==> config.mk <==
export PLATFORM = ihp-sg13g2
export DESIGN_NAME = axis_stream_gen
export DESIGN_NICKNAME = d
export VERILOG_FILES = /design/src/rtl/axis_stream_gen.sv
export SDC_FILE = /design/constraint.sdc
export NUM_CORES = 1
export LEC_CHECK = 0
export ABC_AREA = 1
export BUFFER_PORTS_ARGS = -buffer_cell sg13g2_buf_2
export CAP_MARGIN = 20
export CORE_ASPECT_RATIO = 1.5
export CORE_MARGIN = 24
export CORE_UTILIZATION = 45
export DETAILED_ROUTE_END_ITERATION = 8
export HOLD_SLACK_MARGIN = 0.02
export PLACE_DENSITY = 0.78
export SLEW_MARGIN = 15
export SYNTH_ARGS = -nofsm -noshare
export SYNTH_HDL_FRONTEND = slang
export SYNTH_SLANG_ARGS = --single-unit
==> constraint.sdc <==
create_clock -name m_axis_clk -period 3.9 [get_ports m_axis_clk]
set_clock_uncertainty 0.1 [all_clocks]
set_input_delay 0.78 -clock m_axis_clk [delete_from_list [all_inputs] [get_ports m_axis_clk]]
set_output_delay 0.78 -clock m_axis_clk [all_outputs]
set_load 0.005 [all_outputs]
==> src/rtl/axis_stream_gen.sv <==
// AXI-Stream burst generator: emits a predictable sequence of beats (incrementing
// counter or Galois LFSR) with optional idle gaps between handshakes.
module axis_stream_gen #(
    parameter int FIFO_WIDTH = 32
) (
    input  logic                  m_axis_clk,
    input  logic                  m_axis_rst,
    input  logic                  start,
    input  logic [15:0]           burst_len,
    input  logic [7:0]            gap_cycles,
    input  logic                  mode,
    input  logic [31:0]           seed,
    output logic                  m_axis_tvalid,
    input  logic                  m_axis_tready,
    output logic [FIFO_WIDTH-1:0] m_axis_tdata,
    output logic                  busy,
    output logic                  done,
    output logic [15:0]           beat_count
);

    typedef enum logic [1:0] {
        IDLE,
        SEND,
        GAP
    } state_e;

    state_e      state_q;
    logic [31:0] pattern_q;
    logic [31:0] patternAdv_d;
    logic [31:0] patternLoad_d;
    logic [15:0] len_q;
    logic [15:0] beatCount_q;
    logic [7:0]  gap_q;
    logic [7:0]  gapCnt_q;
    logic        mode_q;
    logic        tvalid_q;
    logic        busy_q;
    logic        done_q;
    logic        handshake;

    // LFSR taps for x^32+x^22+x^2+x+1 in right-shifting Galois form
    always_comb begin
        patternAdv_d = pattern_q + 32'd1;
        if (mode_q) begin
            patternAdv_d = (pattern_q >> 1) ^ (pattern_q[0] ? 32'h8020_0003 : 32'h0);
        end
    end

    // An all-zero LFSR would lock up, so a zero seed is promoted to 1
    always_comb begin
        patternLoad_d = seed;
        if (mode && (seed == 32'h0)) begin
            patternLoad_d = 32'h1;
        end
    end

    assign handshake = tvalid_q & m_axis_tready;

    always_ff @(posedge m_axis_clk) begin
        if (m_axis_rst) begin
            state_q     <= IDLE;
            pattern_q   <= 32'h0;
            len_q       <= 16'h0;
            beatCount_q <= 16'h0;
            gap_q       <= 8'h0;
            gapCnt_q    <= 8'h0;
            mode_q      <= 1'b0;
            tvalid_q    <= 1'b0;
            busy_q      <= 1'b0;
            done_q      <= 1'b0;
        end else begin
            done_q <= 1'b0;
            case (state_q)
                IDLE: begin
                    if (start) begin
                        beatCount_q <= 16'h0;
                        if (burst_len != 16'h0) begin
                            len_q     <= burst_len;
                            gap_q     <= gap_cycles;
                            mode_q    <= mode;
                            pattern_q <= patternLoad_d;
                            state_q   <= SEND;
                            tvalid_q  <= 1'b1;
                            busy_q    <= 1'b1;
                        end else begin
                            done_q <= 1'b1;
                        end
                    end
                end
                SEND: begin
                    if (handshake) begin
                        beatCount_q <= beatCount_q + 16'd1;
                        pattern_q   <= patternAdv_d;
                        if ((beatCount_q + 16'd1) == len_q) begin
                            state_q  <= IDLE;
                            tvalid_q <= 1'b0;
                            busy_q   <= 1'b0;
                            done_q   <= 1'b1;
                        end else if (gap_q != 8'h0) begin
                            state_q  <= GAP;
                            gapCnt_q <= gap_q;
                            tvalid_q <= 1'b0;
                        end
                    end
                end
                GAP: begin
                    if (gapCnt_q == 8'd1) begin
                        state_q  <= SEND;
                        tvalid_q <= 1'b1;
                    end else begin
                        gapCnt_q <= gapCnt_q - 8'd1;
                    end
                end
                default: begin
                    state_q  <= IDLE;
                    tvalid_q <= 1'b0;
                    busy_q   <= 1'b0;
                end
            endcase
        end
    end

    // The pattern register is always 32 bits; adapt it to the bus width
    generate
        if (FIFO_WIDTH > 32) begin : gen_wide
            assign m_axis_tdata = {{(FIFO_WIDTH - 32){1'b0}}, pattern_q};
        end else if (FIFO_WIDTH == 32) begin : gen_exact
            assign m_axis_tdata = pattern_q;
        end else begin : gen_narrow
            assign m_axis_tdata = pattern_q[FIFO_WIDTH-1:0];
        end
    endgenerate

    assign m_axis_tvalid = tvalid_q;
    assign busy          = busy_q;
    assign done          = done_q;
    assign beat_count    = beatCount_q;

endmodule
== Yosys cells after proc, flatten, opt, wreduce, memory -nomap -nowiden ==
Index checks and enable logic that the tools add are counted.
Storage, ports and cells
  register bits: 86
  bits in latches: 0
  bits in writable memories: 0
  bits in read-only memories: 0
  input port bits: 61
  logic and storage cells: 79
  memories kept: 0
Cells by class
  $add $sub $neg: 3
  $mul: 0
  divide/modulo/power cells: 0
  $lt $le $gt $ge: 0
  equality and inequality tests: 13
  shift operators: 0
  muxes and demuxes: 37
  bitwise logic cells: 3
  reductions and logical operators: 13
Operators by type and width (count)
  $mux 32: 6
  $pmux 32 s2: 1
  $add 32x1->32 const B: 1
  $logic_not 32->1: 1
  $mux 16: 2
  $mux 8: 4
  $pmux 16 s2: 1
  $xor 31x32->32: 1
  $add 16x1->16 const B: 1
  $eq 16x16->1: 1
  $ne 2x2->1 const B: 8
  $pmux 8 s2: 1
  $reduce_bool 16->1: 1
  $reduce_and 5->1: 3
  $mux 1: 12
  $mux 2: 6
  $eq 8x1->1 const B: 1
  $reduce_bool 8->1: 1
  $sub 8x1->8 const B: 1
  $pmux 1 s3: 2
  $pmux 2 s3: 1
  $reduce_and 3->1: 2
  $reduce_and 4->1: 1
  $reduce_bool 2->1: 2
  other kinds (8): 8

== Logic depth before layout (Yosys ltp) ==
Gate-level depths: netlist of the first run.
  depth after elaboration: 6
  depth in mapped cells: 22

== Least setup slack after synthesis of the first run ==
OpenSTA, ideal clock, no wires.
  path type: reg2reg
  start: register pattern_q[0] (netlist: m_axis_tdata[0])
  end: register pattern_q[28] (netlist: m_axis_tdata[28])
  setup time: 0.125 ns
  data arrival time: 2.534 ns
  data required time: 3.675 ns
  setup slack: 1.141 ns
  cell stages (with the launch flop): 16
  cell sequence: dfrbpq_1 > buf_16 > nand3_1 > nor3_2 > nand4_1 > nor3_2 > nand4_1 > nor3_2 > nand4_1 > nor3_2 > nand4_1 > nor3_2 > nand2_1 > xnor2_1 > o21ai_1 > a21oi_1
Between the ends
  cells in the longest elaborated chain, start to end: 4
Ends and longest elaborated chain
  start, declared: RTL line 28  | logic [31:0] pattern_q;
  start signal, assigned: RTL line 81  | pattern_q <= patternLoad_d;
  start signal, assigned: RTL line 93  | pattern_q <= patternAdv_d;
  $add 32x1->32: RTL line 43  | patternAdv_d = pattern_q + 32'd1;
  $mux 32: RTL line 44  | if (mode_q) begin
  $mux 32: RTL line 91  | if (handshake) begin
  $pmux 32 s2: RTL line 73  | case (state_q)
Every way passes these cells. The select of a mux whose other input is x is not followed.
A chain may end at the register's enable or synchronous reset.

== Worst setup path in the final report of the first run ==
  start: register pattern_q[1] (netlist: m_axis_tdata[1])
  end: register pattern_q[31] (netlist: m_axis_tdata[31])
Same word-level chain as after synthesis.

==> results of run 1 <==
[final timing paths]
kind                           end  slack (ns)  cells past startpoint
setup / recovery  m_axis_tdata[31]        0.57                     15
hold / removal            len_q[0]        0.20                      2
setup reg to reg  m_axis_tdata[31]        0.57                     15
hold reg to reg           len_q[0]        0.20                      2
[power groups by stage]
| stage | Clock (mW) | Sequential, mW | Combinational, mW |
|---|---|---|---|
| 2_1_floorplan | 0 | 1.65 | 0.765 |
| 4_1_cts | 0.926 | 1.69 | 1.12 |
| 3_5_place_dp | 0 | 1.70 | 1.11 |
| 3_3_place_gp | 0 | 1.69 | 1.10 |
| 5_1_grt | 0.968 | 1.72 | 1.26 |
| 6_report | 0.907 | 1.69 | 1.12 |
[metal layers]
metal | wire (um) | vias up | GRT usage, %
Metal1 | - | 2837 | -
Metal3 | 9810 | 109 | 12.1
Metal4 | 553 | 2 | 0
Metal5 | 9 | - | 0
Metal2 | 11800 | 2342 | 20.3
[layout make-up]
cell class | instances | area share (%)
clock inverters | 11 | 0.495
tie cells | 85 | 5.10
multi-input cells | 491 | 38.4
flip-flops and latches | 85 | 34.4
repair buffers | 168 | 11.7
clock buffers | 17 | 6.19
inverters | 81 | 3.64
[flip-flops by register name (all words and copies together), names as in the netlist]
name and count:
done 1, state_q 2, gapCnt_q 8, busy 1, len_q 16, mode_q 1
m_axis_tdata 32, beat_count 16, gap_q 8
[placed cells by master, fill, tap and decap left out, types with 26 or more instances in the layout]
master / instances
tiehi: 85
nor2_1: 59
nand3_1: 26
o21ai_1: 85
inv_1: 92
dfrbpq_1: 85
nand2_1: 67
xnor2_1: 32
buf_1: 57
buf_2: 111
a21oi_1: 113
[tightest hold or removal path: stages, from the launching register on]
cell and delay (ns):
dfrbpq_1 0.18, inv_1 0.04, a21oi_1 0.05
[kinds of logic (layout without fill, tap and decap cells)]
| group | count (synthesis) | in the layout | share of synthesized area (%) |
|---|---|---|---|
| DFF | 85 | 85 | 43.3 |
| AOI/OAI and AO/OA | 228 | 228 | 22.5 |
| xor gates and xnor gates | 38 | 38 | 5.73 |
| buffers and inverters | 125 | 277 | 8.32 |
| and+or+nand+nor | 225 | 225 | 20.1 |
| other | 1 | 85 | 0.0754 |
[through the flow]
stage               worst slack, ns  cells  util, %
floorplan                      1.14    786        -
finish                        0.573    938     58.5
global route                  0.199    938     58.5
global placement              0.788    910     54.6
CTS                           0.555    938     58.5
detailed placement            0.578    910     54.6
==> results.tsv, run 1 <==
metric	value	unit
status	finished with violations	
failed_checks	fanout limit	
peakVddDrop	3.75	mV
slowest_delay	0.32	ns
cp.buffers_inverters	0	
p_per_area	307	nW/um^2
p_leak	598	nW
min_from	len_q[0]	
period_minus_slack	3.33	ns
ys_top_cells_by_count	a21oi_1, dfrbpq_1, o21ai_1	
max_cap_viol_count	0	
coreArea	20700	sq um
drt-total-wl	22200	um
clk_pin_slew_worst_paths	0.03	ns
grt_pass1_vias	5154	
avgSynthCellArea	13.7	sq um
clock_latency	0.31	ns
port_buffers	111	
grt_pass1_wl	34100	um
regArea	4160	sq um
synth_top_area_cell	dfrbpq_1	
clkPwrFrac	24.4	%
p_int	2.57	mW
multi_input_area	4650	sq um
switching_share	30.8	%
ys_types	28	
combPwrFrac	30.1	%
viasPerCell	5.64	
drcViolationCount	0	
ctsResizeCount	0	
start_kind	flop	
worstPathRequired	3.97	ns
synth-seq-cells	85	
ys_top_cells_by_area	dfrbpq_1, a21oi_1, o21ai_1, nand2_1, xnor2_1	
fin_crit_sh	85.3	%
hold_viol	0	
antenna_cells	0	
well_tap_count	0	
setup_viol	0	
cp_common_cell	nor3_2	
die_x	167	um
end_kind	flop	
synth.most_common_cell	a21oi_1	
p_total	3.72	mW
critPathLaunch	m_axis_tdata[1]	
power_switching	1.14	mW
max_freq	301	MHz
critPathSlowestCell	nor3_2	
slew_headroom	87.2	%
die_h	227	um
first_pass_iters	4	
groute.usage.overall	7.87	%
path_cells	nand3_1 > nor3_2 > nand4_1 > nor3_2 > nand4_1 > nor3_2 > nand4_1 > nor3_2 > nand4_1 > nor3_2 > nand3_1 > nand2_1 > nand3_1 > nand2_1 > a21oi_2	
clockBufferDepth	2	
vias	5290	
hp-class	flop to flop	
clockRootBuffer	buf_8	
cts_tree	built	
worst_slew_pin_slew	0.321	ns
rr_startpoint	m_axis_tdata[1]	
nNetsFinal	990	
row_count	46	
finalSetupTns	0	ns
criticalPathCategory	flop to flop	
syn_inst	702	
fillers	1154	
avgRoutedWirePerCell	23.7	um
synthFlopType	dfrbpq_1	
dpl_cell_area	11300	sq um
antenna_found_initial	0	
fin_area	12100	sq um
h-tree-depth	4	
critPathMaxFanout	8	
gp_congestion	0.560	
postRouteAntennaNets	0	
hpwl	18200	um
dr.first_iter.drc_count	299	
synth_area	9620	sq um
grt_max_degree	17	
drv_fanout	1	
synth_top_area_share	43.3	%
drive_above_1_share	14.3	%
whs	0.200	ns
maxSlewViolCount	0	
ctsHoldBuffers	0	
rsz0062_at_grt	false	
postCtsSetupBuffers	0	
area_delta_synth_final	25.8	%
yosys_warnings	1	
cp_top_family	simple AND/OR/NAND/NOR gates	
start_util	46.5	%
overflow	0	
ios	112	
critPathArrivalTime	3.40	ns
p_seq_share	45.4	%
dieArea	38000	sq um
cts_buffers	17	
synth_seq_area_share	43.3	%
cts.sinks	85	
Power figures use the tool's default switching activity.
==> run 2, diff against run 1 <==
CORE_ASPECT_RATIO = 2   (was 1.5)
==> results.tsv, run 2 (same netlist as run 1, synthesis figures left out) <==
metric	value	unit	change
status	finished with violations		unchanged
failed_checks	fanout limit		unchanged
drcViolationCount	0		unchanged
crit_end	m_axis_tdata[28]		was m_axis_tdata[31]
cts_buffers	17		unchanged
finalSetupTns	0	ns	unchanged
die_h	255	um	was 227 um
nNetsFinal	985		was 990
p_int	2.57	mW	about the same
clk_pin_slew_worst_paths	0.03	ns	about the same
combPwrFrac	29.9	%	was 30.1%
grt_pass1_wl	35200	um	was 34100 um
cts.sinks	85		unchanged
row_count	54		was 46
fillers	1201		was 1154
rrSetupSlack	0.65	ns	was 0.57 ns
p_seq_share	45.5	%	was 45.4%
rr_startpoint	m_axis_tdata[1]		unchanged
groute.usage.overall	8.09	%	was 7.87%
switching_share	31.3	%	was 30.8%
min_from	len_q[6]		was len_q[0]
critPathLaunch	m_axis_tdata[1]		unchanged
grt_max_degree	17		unchanged
finish.utilization	57.3	%	was 58.5%
drv_fanout	1		unchanged
critPathSlowestCell	nor3_2		unchanged
drt-total-wl	23000	um	was 22200 um
die_x	151	um	was 167 um
hold_viol	0		unchanged
power_switching	1.17	mW	was 1.14 mW
setup_viol	0		unchanged
port_buffers	111		unchanged
r2r_cells	14		was 15
multi_input_area	4650	sq um	unchanged
worst_slew_pin_slew	0.317	ns	was 0.321 ns
criticalPathCategory	flop to flop		unchanged
final_cell_mix	a21oi_1, buf_2, inv_1		unchanged
dieArea	38600	sq um	was 38000 sq um
overflow	0		unchanged
peakVddDrop	2.57	mV	was 3.75 mV
max_cap_viol_count	0		unchanged
hp-class	flop to flop		unchanged
clockBufferDepth	2		unchanged
drive_above_1_share	14.4	%	was 14.3%
p_total	3.73	mW	was 3.72 mW
end_kind	flop		unchanged
vias	5427		was 5290
p_leak	619	nW	was 598 nW
largest_register_ffs	32		unchanged
slew_headroom	87.4	%	was 87.2%
clkPwrFrac	24.6	%	was 24.4%
clockRootBuffer	buf_8		unchanged
postRouteAntennaNets	0		unchanged
maxSlewViolCount	0		unchanged
grt_pass1_vias	5189		was 5154
ctsHoldBuffers	0		unchanged
dr.first_iter.drc_count	468		was 299
path_cells	nand3_1 > nor3_2 > nand4_1 > nor3_2 > nand4_1 > nor3_2 > nand4_1 > nor3_2 > nand4_1 > nor3_2 > nand2_1 > xnor2_1 > o21ai_1 > a21oi_1		was nand3_1 > nor3_2 > nand4_1 > nor3_2 > nand4_1 > nor3_2 > nand4_1 > nor3_2 > nand4_1 > nor3_2 > nand3_1 > nand2_1 > nand3_1 > nand2_1 > a21oi_2
period_minus_slack	3.25	ns	was 3.33 ns
start_kind	flop		unchanged
first_pass_iters	4		unchanged
p_per_area	309	nW/um^2	was 307 nW/um^2
max_freq	308	MHz	was 301 MHz
well_tap_count	0		unchanged
critPathArrivalTime	3.33	ns	was 3.40 ns
reg2reg_to	m_axis_tdata[28]		was m_axis_tdata[31]
gp_congestion	0.564		was 0.560
area_delta_synth_final	25.4	%	was 25.8%
h-tree-depth	4		unchanged
hpwl	18800	um	was 18200 um
antenna_cells	0		unchanged
viasPerCell	5.82		was 5.64
coreArea	21100	sq um	was 20700 sq um
rsz0062_at_grt	false		unchanged
regArea	4160	sq um	unchanged
start_util	45.7	%	was 46.5%
slowest_delay	0.30	ns	was 0.32 ns
ios	112		unchanged
final_common_cell	a21oi_1		unchanged
cts_tree	built		unchanged
antenna_found_initial	0		unchanged
ctsResizeCount	0		unchanged
fin_crit_sh	83.2	%	was 85.3%
postCtsSetupBuffers	0		unchanged
critPathMaxFanout	8		unchanged
avgRoutedWirePerCell	24.7	um	was 23.7 um
worstPathRequired	3.98	ns	was 3.97 ns
clock_latency	0.30	ns	was 0.31 ns
cp_common_cell	nor3_2		unchanged
run 2: changes by cell type in the layout (fill, tap and decap cells not counted), sizes merged:
cell / delta
buf: -5
run 2: worst min-delay path by stage:
stage                          end  cells past startpoint  slack (ns)
after floorplan           len_q[0]                      2        0.17
after global placement    len_q[8]                      2        0.19
after detailed placement  gap_q[5]                      2        0.19
after CTS                 len_q[8]                      2        0.20
after global routing      gap_q[5]                      2        0.21
final                     len_q[6]                      2        0.20
run 2: layer usage:
layer | vias to the layer above | wire, um | GRT usage (%)
Metal5 | - | 0 | 0
Metal4 | 0 | 1290 | 0.397
Metal3 | 190 | 9500 | 11.5
Metal2 | 2414 | 12200 | 21.7
Metal1 | 2823 | - | -
run 2: area by class of cell:
type                    count  area share (%)
clock buffers              17            6.21
tie cells                  85            5.11
multi-input cells         491            38.5
clock inverters            11           0.496
flip-flops and latches     85            34.5
inverters                  81            3.65
repair buffers            163            11.5
run 2: power by group through the flow:
| stage | combinational, mW | sequential (mW) | clock [mW] |
|---|---|---|---|
| final | 1.12 | 1.70 | 0.917 |
| after global placement | 1.09 | 1.70 | 0 |
| after global routing | 1.26 | 1.72 | 0.966 |
| after floorplan | 0.765 | 1.65 | 0 |
| after detailed placement | 1.11 | 1.71 | 0 |
| after CTS | 1.12 | 1.70 | 0.929 |
run 2: through the flow:
step / worst slack (ns) / hold WS (ns) / std cells / instance area, sq um
global placement: 0.853 / 0.186 / 905 / 11300
global route: 0.349 / 0.212 / 933 / 12100
finish: 0.654 / 0.198 / 933 / 12100
CTS: 0.689 / 0.200 / 933 / 12100
detailed placement: 0.713 / 0.192 / 905 / 11300
floorplan: 1.14 / 0.174 / 786 / 10200
run 2: worst max-delay path: cells and delay by family, from the launching register on:
kind	cells	cell delay [ns]
xor gates and xnor gates	1	0.11
DFF	1	0.24
AOI/OAI and AO/OA	2	0.16
and+or+nand+nor	11	2.50
